[config.mk]
export PLATFORM = ihp-sg13g2
export DESIGN_NAME = rgb2gray_avalon_st
export DESIGN_NICKNAME = d
export VERILOG_FILES = /design/src/rtl/rgb2gray_avalon_st.sv
export SDC_FILE = /design/constraint.sdc
export NUM_CORES = 1
export LEC_CHECK = 0
export ABC_AREA = 1
export BUFFER_PORTS_ARGS = -buffer_cell sg13g2_buf_2
export CAP_MARGIN = 20
export CORE_MARGIN = 25
export CORE_UTILIZATION = 30
export DETAILED_ROUTE_END_ITERATION = 8
export PLACE_DENSITY = 0.49
export SYNTH_ARGS = -nofsm -noshare
export SYNTH_HDL_FRONTEND = slang
export SYNTH_SLANG_ARGS = --single-unit
[constraint.sdc]
create_clock -name csi_clkrst_clk -period 7.5 [get_ports csi_clkrst_clk]
set_clock_uncertainty 0.15 [all_clocks]
set_input_delay 1.5 -clock csi_clkrst_clk [delete_from_list [all_inputs] [get_ports csi_clkrst_clk]]
set_output_delay 1.5 -clock csi_clkrst_clk [all_outputs]
set_load 0.1 [all_outputs]
[src/rtl/rgb2gray_avalon_st.sv]
// RGB888 to 8-bit luma converter with Avalon-ST packet framing.
// Ports:
//   csi_clkrst_clk/reset : clock, async active-high reset
//   asi_sink1_*          : 24-bit RGB packet sink {R,G,B}
//   aso_source1_*        : 8-bit gray packet source
//   frame_err_o          : one-cycle pulse per framing error
//   frame_count_o        : well-formed frames emitted (wraps)
module rgb2gray_avalon_st #(
    parameter int IMG_X_SIZE = 320,
    parameter int IMG_Y_SIZE = 240
) (
    input  logic        csi_clkrst_clk,
    input  logic        csi_clkrst_reset,
    input  logic [23:0] asi_sink1_data,
    input  logic        asi_sink1_startofpacket,
    input  logic        asi_sink1_endofpacket,
    input  logic        asi_sink1_valid,
    output logic        asi_sink1_ready,
    output logic [7:0]  aso_source1_data,
    output logic        aso_source1_startofpacket,
    output logic        aso_source1_endofpacket,
    output logic        aso_source1_valid,
    input  logic        aso_source1_ready,
    output logic        frame_err_o,
    output logic [15:0] frame_count_o
);

    localparam int N  = IMG_X_SIZE * IMG_Y_SIZE;
    localparam int CW = $clog2(N + 1);
    localparam logic [CW-1:0] LAST = CW'(N - 1);

    typedef enum logic [1:0] {
        IDLE,
        FRAME,
        DROP
    } state_t;

    state_t        state_q, state_d;
    logic [CW-1:0] cnt_q, cnt_d;
    logic          pend_q, pend_d;
    logic [23:0]   pend_pix_q, pend_pix_d;
    logic          err_q, err_d;

    logic          s1_valid_q;
    logic [15:0]   s1_r_q, s1_g_q, s1_b_q;
    logic          s1_sop_q, s1_eop_q, s1_good_q;

    logic          s2_valid_q;
    logic [7:0]    s2_data_q;
    logic          s2_sop_q, s2_eop_q, s2_good_q;

    logic [15:0]   fcnt_q;

    logic          adv1, adv2, acc;
    logic          fwd, zero;
    logic          t_sop, t_eop, t_good;
    logic [23:0]   pix;
    logic [15:0]   p_r, p_g, p_b;
    logic [15:0]   sum;

    assign adv2 = ~s2_valid_q | aso_source1_ready;
    assign adv1 = ~s1_valid_q | adv2;

    // Sink stalls for one cycle while a restart pixel waits in the hold slot
    assign asi_sink1_ready = adv1 & ~pend_q;
    assign acc = asi_sink1_valid & asi_sink1_ready;

    always_comb begin
        state_d    = state_q;
        cnt_d      = cnt_q;
        pend_d     = pend_q;
        pend_pix_d = pend_pix_q;
        err_d      = 1'b0;
        fwd        = 1'b0;
        zero       = 1'b0;
        t_sop      = 1'b0;
        t_eop      = 1'b0;
        t_good     = 1'b0;
        if (pend_q) begin
            // Replay the held restart pixel as the first beat of a new frame
            if (adv1) begin
                fwd     = 1'b1;
                t_sop   = 1'b1;
                cnt_d   = CW'(1);
                state_d = FRAME;
                pend_d  = 1'b0;
            end
        end else if (acc) begin
            case (state_q)
                FRAME: begin
                    fwd = 1'b1;
                    if (cnt_q == LAST) begin
                        t_eop = 1'b1;
                        if (asi_sink1_endofpacket) begin
                            t_good  = 1'b1;
                            state_d = IDLE;
                        end else begin
                            err_d   = 1'b1;
                            state_d = DROP;
                        end
                    end else if (asi_sink1_endofpacket) begin
                        t_eop   = 1'b1;
                        err_d   = 1'b1;
                        state_d = IDLE;
                    end else if (asi_sink1_startofpacket) begin
                        // Close old packet with a zero filler eop beat
                        t_eop      = 1'b1;
                        zero       = 1'b1;
                        err_d      = 1'b1;
                        pend_d     = 1'b1;
                        pend_pix_d = asi_sink1_data;
                    end else begin
                        cnt_d = cnt_q + CW'(1);
                    end
                end
                default: begin
                    if (asi_sink1_startofpacket) begin
                        fwd   = 1'b1;
                        t_sop = 1'b1;
                        if (N == 1) begin
                            t_eop   = 1'b1;
                            t_good  = 1'b1;
                            state_d = IDLE;
                        end else if (asi_sink1_endofpacket) begin
                            t_eop   = 1'b1;
                            err_d   = 1'b1;
                            state_d = IDLE;
                        end else begin
                            cnt_d   = CW'(1);
                            state_d = FRAME;
                        end
                    end else if (asi_sink1_endofpacket) begin
                        state_d = IDLE;
                    end
                end
            endcase
        end
    end

    assign pix = pend_q ? pend_pix_q : (zero ? 24'h0 : asi_sink1_data);
    assign p_r = 16'(pix[23:16]) * 16'd77;
    assign p_g = 16'(pix[15:8]) * 16'd150;
    assign p_b = 16'(pix[7:0]) * 16'd29;
    assign sum = s1_r_q + s1_g_q + s1_b_q + 16'd128;

    always_ff @(posedge csi_clkrst_clk or posedge csi_clkrst_reset) begin
        if (csi_clkrst_reset) begin
            state_q    <= IDLE;
            cnt_q      <= '0;
            pend_q     <= 1'b0;
            pend_pix_q <= '0;
            err_q      <= 1'b0;
        end else begin
            state_q    <= state_d;
            cnt_q      <= cnt_d;
            pend_q     <= pend_d;
            pend_pix_q <= pend_pix_d;
            err_q      <= err_d;
        end
    end

    always_ff @(posedge csi_clkrst_clk or posedge csi_clkrst_reset) begin
        if (csi_clkrst_reset) begin
            s1_valid_q <= 1'b0;
            s1_r_q     <= '0;
            s1_g_q     <= '0;
            s1_b_q     <= '0;
            s1_sop_q   <= 1'b0;
            s1_eop_q   <= 1'b0;
            s1_good_q  <= 1'b0;
        end else if (adv1) begin
            s1_valid_q <= fwd;
            if (fwd) begin
                s1_r_q    <= p_r;
                s1_g_q    <= p_g;
                s1_b_q    <= p_b;
                s1_sop_q  <= t_sop;
                s1_eop_q  <= t_eop;
                s1_good_q <= t_good;
            end
        end
    end

    always_ff @(posedge csi_clkrst_clk or posedge csi_clkrst_reset) begin
        if (csi_clkrst_reset) begin
            s2_valid_q <= 1'b0;
            s2_data_q  <= '0;
            s2_sop_q   <= 1'b0;
            s2_eop_q   <= 1'b0;
            s2_good_q  <= 1'b0;
        end else if (adv2) begin
            s2_valid_q <= s1_valid_q;
            if (s1_valid_q) begin
                s2_data_q <= sum[15:8];
                s2_sop_q  <= s1_sop_q;
                s2_eop_q  <= s1_eop_q;
                s2_good_q <= s1_good_q;
            end
        end
    end

    always_ff @(posedge csi_clkrst_clk or posedge csi_clkrst_reset) begin
        if (csi_clkrst_reset) begin
            fcnt_q <= '0;
        end else if (s2_valid_q & aso_source1_ready & s2_eop_q & s2_good_q) begin
            fcnt_q <= fcnt_q + 16'd1;
        end
    end

    assign aso_source1_valid         = s2_valid_q;
    assign aso_source1_data          = s2_valid_q ? s2_data_q : 8'h0;
    assign aso_source1_startofpacket = s2_valid_q & s2_sop_q;
    assign aso_source1_endofpacket   = s2_valid_q & s2_eop_q;
    assign frame_err_o               = err_q;
    assign frame_count_o             = fcnt_q;

endmodule
==> run_results.csv, run 1 <==
group,metric,value,unit
floorplan,dieArea,80500,um2
run_status,status,"finished with violations",
grt,antenna_found_initial,0,
timing,drv_fanout,1,
placement,hpwlAfterDp,25.0,mm
synth,syn_avg_cell_area,12.3,um2
floorplan,taps,0,
timing,worst_slack,2810,ps
clock_tree,postCtsSetupRepairBufs,0,
detailed_routing,wl_per_cell,21.1,um
floorplan,die_x,284,um
placement,place.gp.congestion,0.471,
detailed_routing,drt_pass1_iterations,4,
grt,grt_pass1_vias,8553,
grt,grt_max_degree,17,
critical_path,slowest_delay,210,ps
pwr,vdd_drop_max,0.00338,V
placement,numPortBuffers,58,
clock_tree,root_buffer,"buf_8",
detailed_routing,drtAntennaViolNets,0,
synth,synth-seq-cells,120,
critical_path,worst_setup_path_start_kind,"input port",
detailed_routing,drc,0,
pwr,power,3630,uW
synth,netlist_area,16400,um2
timing,relSlewSlack,81.1,%
critical_path,worst-endpoint-arrival,4780,ps
pwr,power.density,198,nW/um2
critical_path,criticalPathCategory,"in -> reg",
clock_tree,numCtsBuffers,49,
clock_tree,ctsHtreeMaxLevel,5,
final_layout,drive_gt1_share,11.5,%
timing,finalHoldViolations,0,
synth,seq_area_frac_synth,35.9,%
final_layout,layout.nets,1480,
timing,rsz0062_at_grt,"no",
floorplan,ios,59,
timing,min_period,4690,ps
grt,grt.total_usage,5.17,%
timing,period_share,62.5,%
grt,grt_pass1_wl,50.5,mm
detailed_routing,drt_iter0_drc,323,
floorplan,core_area,53800,um2
synth,yosysTopAreaCell,"dfrbpq_1",
clock_tree,postCtsHoldBufs,0,
run_status,violations,"fanout limit",
clock_tree,clock_sinks,120,
min_path,hold_path.class,"reg -> reg",
placement,dp_slack,2460,ps
detailed_routing,wirelength,30.8,mm
clock_tree,cts_buffer_depth,3,
clock_tree,clk_latency,370,ps
synth,syn_nets,1360,
critical_path,end_kind,"flip-flop",
floorplan,die_h,284,um
floorplan,rows,61,
clock_tree,cts_resized,0,
critical_path,required,7600,ps
timing,fmax,0.213,GHz
pwr,leakage,2.29,uW
final_layout,area_growth_syn_to_layout,11.9,%
final_layout,n_antenna_cell,0,
timing,setup_violations,0,
detailed_routing,vias_per_cell,5.62,
timing,worst_slew_pin_slew,475,ps
synth,synth_cell_types,32,
critical_path,path_max_fanout,8,
clock_tree,cts_tree,"built",
run,cap_viol_max_count,0,
synth,syn_inst,1330,
synth,yosys_warnings,1,
grt,grt-ovfl-total,0,
synth,yosys.area.top_type_share,35.9,%
timing,setup-tns-final,0,ps
timing,finalMaxSlewViolations,0,
critical_path,crit_slowest_cell,"nand3_1",
detailed_routing,vias,8180,
timing,fin_hold_ws,132,ps
floorplan,initial_core_util,30.5,%
synth,synth_area_leaders,"dfrbpq_1 36%, nand2_1 13%, xnor2_1 7.3%, nor2_1 7.0%, inv_1 5.4%",
clock_tree,path_clk_slew,20,ps
synthesized netlist by cell type (all sizes together):
master	n
xnor2	83
nor2b	34
nand4	7
nor2	167
and3	1
buf	46
dfrbpq	120
nand3	77
a22oi	21
a21oi	82
or2	3
a21o	4
xor2	27
nand2	326
inv	177
nand2b	32
nand3b	10
mux2	2
o21ai	80
and2	8
nor3	23
through the flow:
step / std cells / instance area, um2 / util (%)
after floorplan: 1330 / 16400 / -
after CTS: 1456 / 18300 / 34.1
final: 1456 / 18300 / 34.1
after detailed placement: 1399 / 16800 / 31.2
after global placement: 1399 / 16800 / 31.2
after global routing: 1456 / 18300 / 34.1
registers in the layout, summed over array words and instances (netlist names), 2 cells and up:
signal	flops
cnt_q	17
frame_count_o	16
pend_pix_q	24
s1_b_q	13
s1_g_q	15
s1_r_q	15
s2_data_q	8
state_q	2
where the power goes:
group,switching (uW),internal (uW)
Sequential,88.6,1160
Combinational,893,591
Clock,258,634
Total,1240,2380
cells by family after synthesis:
kind of cell,share of synthesized area (%)
flops,35.9
mux,0.221
simple gates,33.9
xor+xnor,9.74
buf+inv,9.41
compound gates,10.9
metal layers:
| layer | global-route usage, % | vias up | routed length [um] |
|---|---|---|---|
| Metal2 | 12.2 | 3597 | 16300 |
| Metal1 | - | 4514 | - |
| Metal5 | 0 | - | 0 |
| Metal3 | 8.76 | 69 | 14100 |
| Metal4 | 0.0902 | 0 | 380 |
final cells by class:
type | count | area [um2]
clock inverters | 8 | 43.5
fillers | 3637 | 35500
multi-input cells | 987 | 8970
clock buffers | 49 | 1500
repair buffers | 115 | 940
flip-flops and latches | 120 | 5880
inverters | 177 | 1000
worst max-delay path: cells and delay by family:
family	cells	cell delay, ps
compound gates	4	490
buf+inv	9	1360
simple gates	16	1440
placed cells by master (no fill, tap or decap), drive strengths merged:
master,netlist,final
xnor2,83,83
a21oi,82,82
a21o,4,4
nor2,167,167
nand4,7,7
and2,8,8
or2,3,3
nor2b,34,34
nand3,77,77
a22oi,21,21
buf,46,164
o21ai,80,80
nor3,23,23
nand2b,32,32
nand3b,10,10
mux2,2,2
and3,1,1
xor2,27,27
nand2,326,326
inv,177,185
dfrbpq,120,120
final timing paths:
| path | startpoint | slack [ps] | cells past startpoint | endpoint |
|---|---|---|---|---|
| max | aso_source1_ready | 2810 | 29 | s1_b_q[11]$_DFFE_PP0P_ |
| min | frame_count_o[7]$_DFFE_PP0P_ | 130 | 1 | frame_count_o[7]$_DFFE_PP0P_ |
| max reg2reg | aso_source1_valid$_DFFE_PP0P_ | 3770 | 27 | s1_b_q[11]$_DFFE_PP0P_ |
| min reg2reg | frame_count_o[7]$_DFFE_PP0P_ | 130 | 1 | frame_count_o[7]$_DFFE_PP0P_ |
| max in group asynchronous | csi_clkrst_reset | 4270 | 8 | pend_pix_q[5]$_DFFE_PP0P_ |
| min in group asynchronous | csi_clkrst_reset | 1300 | 2 | frame_count_o[13]$_DFFE_PP0P_ |
No activity file was read; power rests on OpenSTA's default activity.
==> inputs of run 2 (changes only) <==
clock period = 4.9 ns   (was 7.5 ns; I/O delays follow)
==> run 2 against run 1 <==
Effect of this change: the flow still finishes with violations (fanout limit); highest routed layer unchanged; combinational power up 53%; count of clock-buffer cells in the layout unchanged; non-clock buffer count up 3; register-to-register slack worse by 2300 ps; via count down 0.33%; die area unchanged; worst hold slack worse by 3.4 ps; flip-flop and latch count unchanged; cell area up 0.15%; sequential share of layout area about the same.
==> run_results.csv, run 2 (same netlist as run 1, synthesis figures left out) <==
group,metric,value,unit
timing,period_share,74.6,%
floorplan,ios,59,
critical_path,required,4990,ps
final_layout,layout.nets,1483,
detailed_routing,drtAntennaViolNets,0,
detailed_routing,drt_iter0_drc,240,
min_path,hold_path.class,"reg -> reg",
critical_path,path_max_fanout,8,
clock_tree,numCtsBuffers,49,
grt,antenna_found_initial,0,
clock_tree,postCtsSetupRepairBufs,0,
placement,hpwlAfterDp,25.0,mm
floorplan,taps,0,
final_layout,n_antenna_cell,0,
critical_path,endpoint,"s1_b_q[10]$_DFFE_PP0P_",
final_layout,final_cell_mix,"302 x nand2_1, 171 x inv_1, 159 x nor2_1",
timing,finalHoldViolations,0,
placement,dp_slack,861,ps
run,cap_viol_max_count,0,
clock_tree,cts_buffer_depth,3,
placement,place.gp.congestion,0.468,
floorplan,die_x,284,um
final_layout,max_flop_register,"pend_pix_q",
timing,drv_fanout,1,
grt,grt.total_usage,5.17,%
clock_tree,clock_sinks,120,
final_layout,seq_area,5880,um2
floorplan,dieArea,80500,um2
final_layout,finish.utilization,34.1,%
clock_tree,postCtsHoldBufs,0,
detailed_routing,wl_per_cell,21.4,um
critical_path,ff2ff_setup_slack,1440,ps
timing,finalMaxSlewViolations,0,
timing,fin_hold_ws,129,ps
timing,worst_slew_pin_slew,539,ps
final_layout,multiInputGateArea,8970,um2
final_layout,n_fill_cell,3664,
grt,grt_pass1_wl,50.2,mm
detailed_routing,vias,8153,
placement,dpl.cell_count,1402,
final_layout,fin_cells,1459,
pwr,leakage,2.28,uW
final_layout,area_growth_syn_to_layout,12.0,%
detailed_routing,drt_pass1_iterations,4,
critical_path,criticalPathCategory,"in -> reg",
pwr,power.density,302,nW/um2
clock_tree,cts_resized,0,
run_status,violations,"fanout limit",
critical_path,reg2reg_depth,21,
clock_tree,root_buffer,"buf_8",
critical_path,crit_slowest_cell,"a22oi_1",
grt,grt_max_degree,17,
final_layout,drive_gt1_share,11.7,%
timing,min_period,3650,ps
timing,rsz0062_at_grt,"no",
floorplan,core_area,53800,um2
critical_path,worst_setup_path_start_kind,"input port",
critical_path,critPathLaunch,"aso_source1_ready",
critical_path,worstReg2RegEnd,"s1_b_q[10]$_DFFE_PP0P_",
detailed_routing,vias_per_cell,5.59,
final_layout,largest_register_ffs,24,
timing,relSlewSlack,78.5,%
timing,worst_slack,1250,ps
clock_tree,ctsHtreeMaxLevel,5,
clock_tree,cts_tree,"built",
run_status,status,"finished with violations",
floorplan,die_h,284,um
clock_tree,clk_latency,370,ps
critical_path,worstPathCellList,"buf_2 -> inv_2 -> nand3_1 -> nand3_1 -> nor2_2 -> nand2_2 -> buf_2 -> buf_2 -> buf_1 -> buf_1 -> a22oi_1 -> inv_2 -> nand2_1 -> nor2b_1 -> xnor2_1 -> xnor2_1 -> xnor2_1 -> nand2_1 -> nor2b_1 -> nand4_1 -> nand2_1 -> nor2b_1 -> o21ai_1 -> o21ai_1",
grt,grt-ovfl-total,0,
floorplan,rows,61,
timing,setup_violations,0,
critical_path,worst-endpoint-arrival,3740,ps
critical_path,reg2reg_from,"pend_q$_DFF_PP0_",
grt,grt_pass1_vias,8408,
detailed_routing,wirelength,31.2,mm
critical_path,end_kind,"flip-flop",
final_layout,final_common_cell,"nand2_1",
timing,setup-tns-final,0,ps
pwr,vdd_drop_max,0.00772,V
timing,fmax,0.274,GHz
detailed_routing,drc,0,
floorplan,initial_core_util,30.5,%
clock_tree,path_clk_slew,20,ps
critical_path,slowest_delay,270,ps
placement,numPortBuffers,58,
## run 2: cell count changes in the layout (fill, tap and decap cells not counted)
cell and delta:
buf_2 +3
## run 2: how the worst min path moves through the flow
stage / slack [ps] / startpoint / to / depth (start not counted)
after global placement: 120 / frame_count_o[15]$_DFFE_PP0P_ / frame_count_o[15]$_DFFE_PP0P_ / 1
after CTS: 130 / frame_count_o[15]$_DFFE_PP0P_ / frame_count_o[15]$_DFFE_PP0P_ / 1
after floorplan: 120 / pend_pix_q[0]$_DFFE_PP0P_ / pend_pix_q[0]$_DFFE_PP0P_ / 2
after detailed placement: 120 / frame_count_o[15]$_DFFE_PP0P_ / frame_count_o[15]$_DFFE_PP0P_ / 1
final: 130 / frame_count_o[15]$_DFFE_PP0P_ / frame_count_o[15]$_DFFE_PP0P_ / 1
after global routing: 150 / pend_pix_q[8]$_DFFE_PP0P_ / pend_pix_q[8]$_DFFE_PP0P_ / 2
## run 2: layout make-up
| cell class | instances | area share [%] |
|---|---|---|
| timing repair buffer | 118 | 5.27 |
| clock buffer | 49 | 8.19 |
| multi-input combinational | 987 | 48.9 |
| sequential | 120 | 32.0 |
| clock inverter | 8 | 0.237 |
| inverter | 177 | 5.44 |
## run 2: report_power, final
group / internal [uW] / switching [uW]
clock: 971 / 402
sequential: 1770 / 137
combinational: 905 / 1360
total: 3650 / 1900
## run 2: routing by layer
layer | wire length (um) | GRT usage, % | up-vias
Metal1 | - | - | 4514
Metal2 | 16500 | 12.1 | 3599
Metal3 | 14500 | 8.90 | 40
Metal4 | 234 | 0 | 0
Metal5 | 0 | 0 | -
## run 2: worst max-delay path, delay by kind of cell
family | cells | cell delay, ps
AND/OR/NAND/NOR | 11 | 1200
XOR/XNOR | 3 | 370
AO/OA/AOI/OAI | 3 | 440
buffers and inverters | 7 | 760
## run 2: metrics by stage
| stage | cell area, um2 | total power, uW |
|---|---|---|
| 2_1_floorplan | 16400 | 3790 |
| 3_3_place_gp | 16800 | 4190 |
| 3_5_place_dp | 16800 | 4210 |
| 4_1_cts | 18400 | 5610 |
| 5_1_grt | 18400 | 5960 |
| 6_report | 18400 | 5550 |
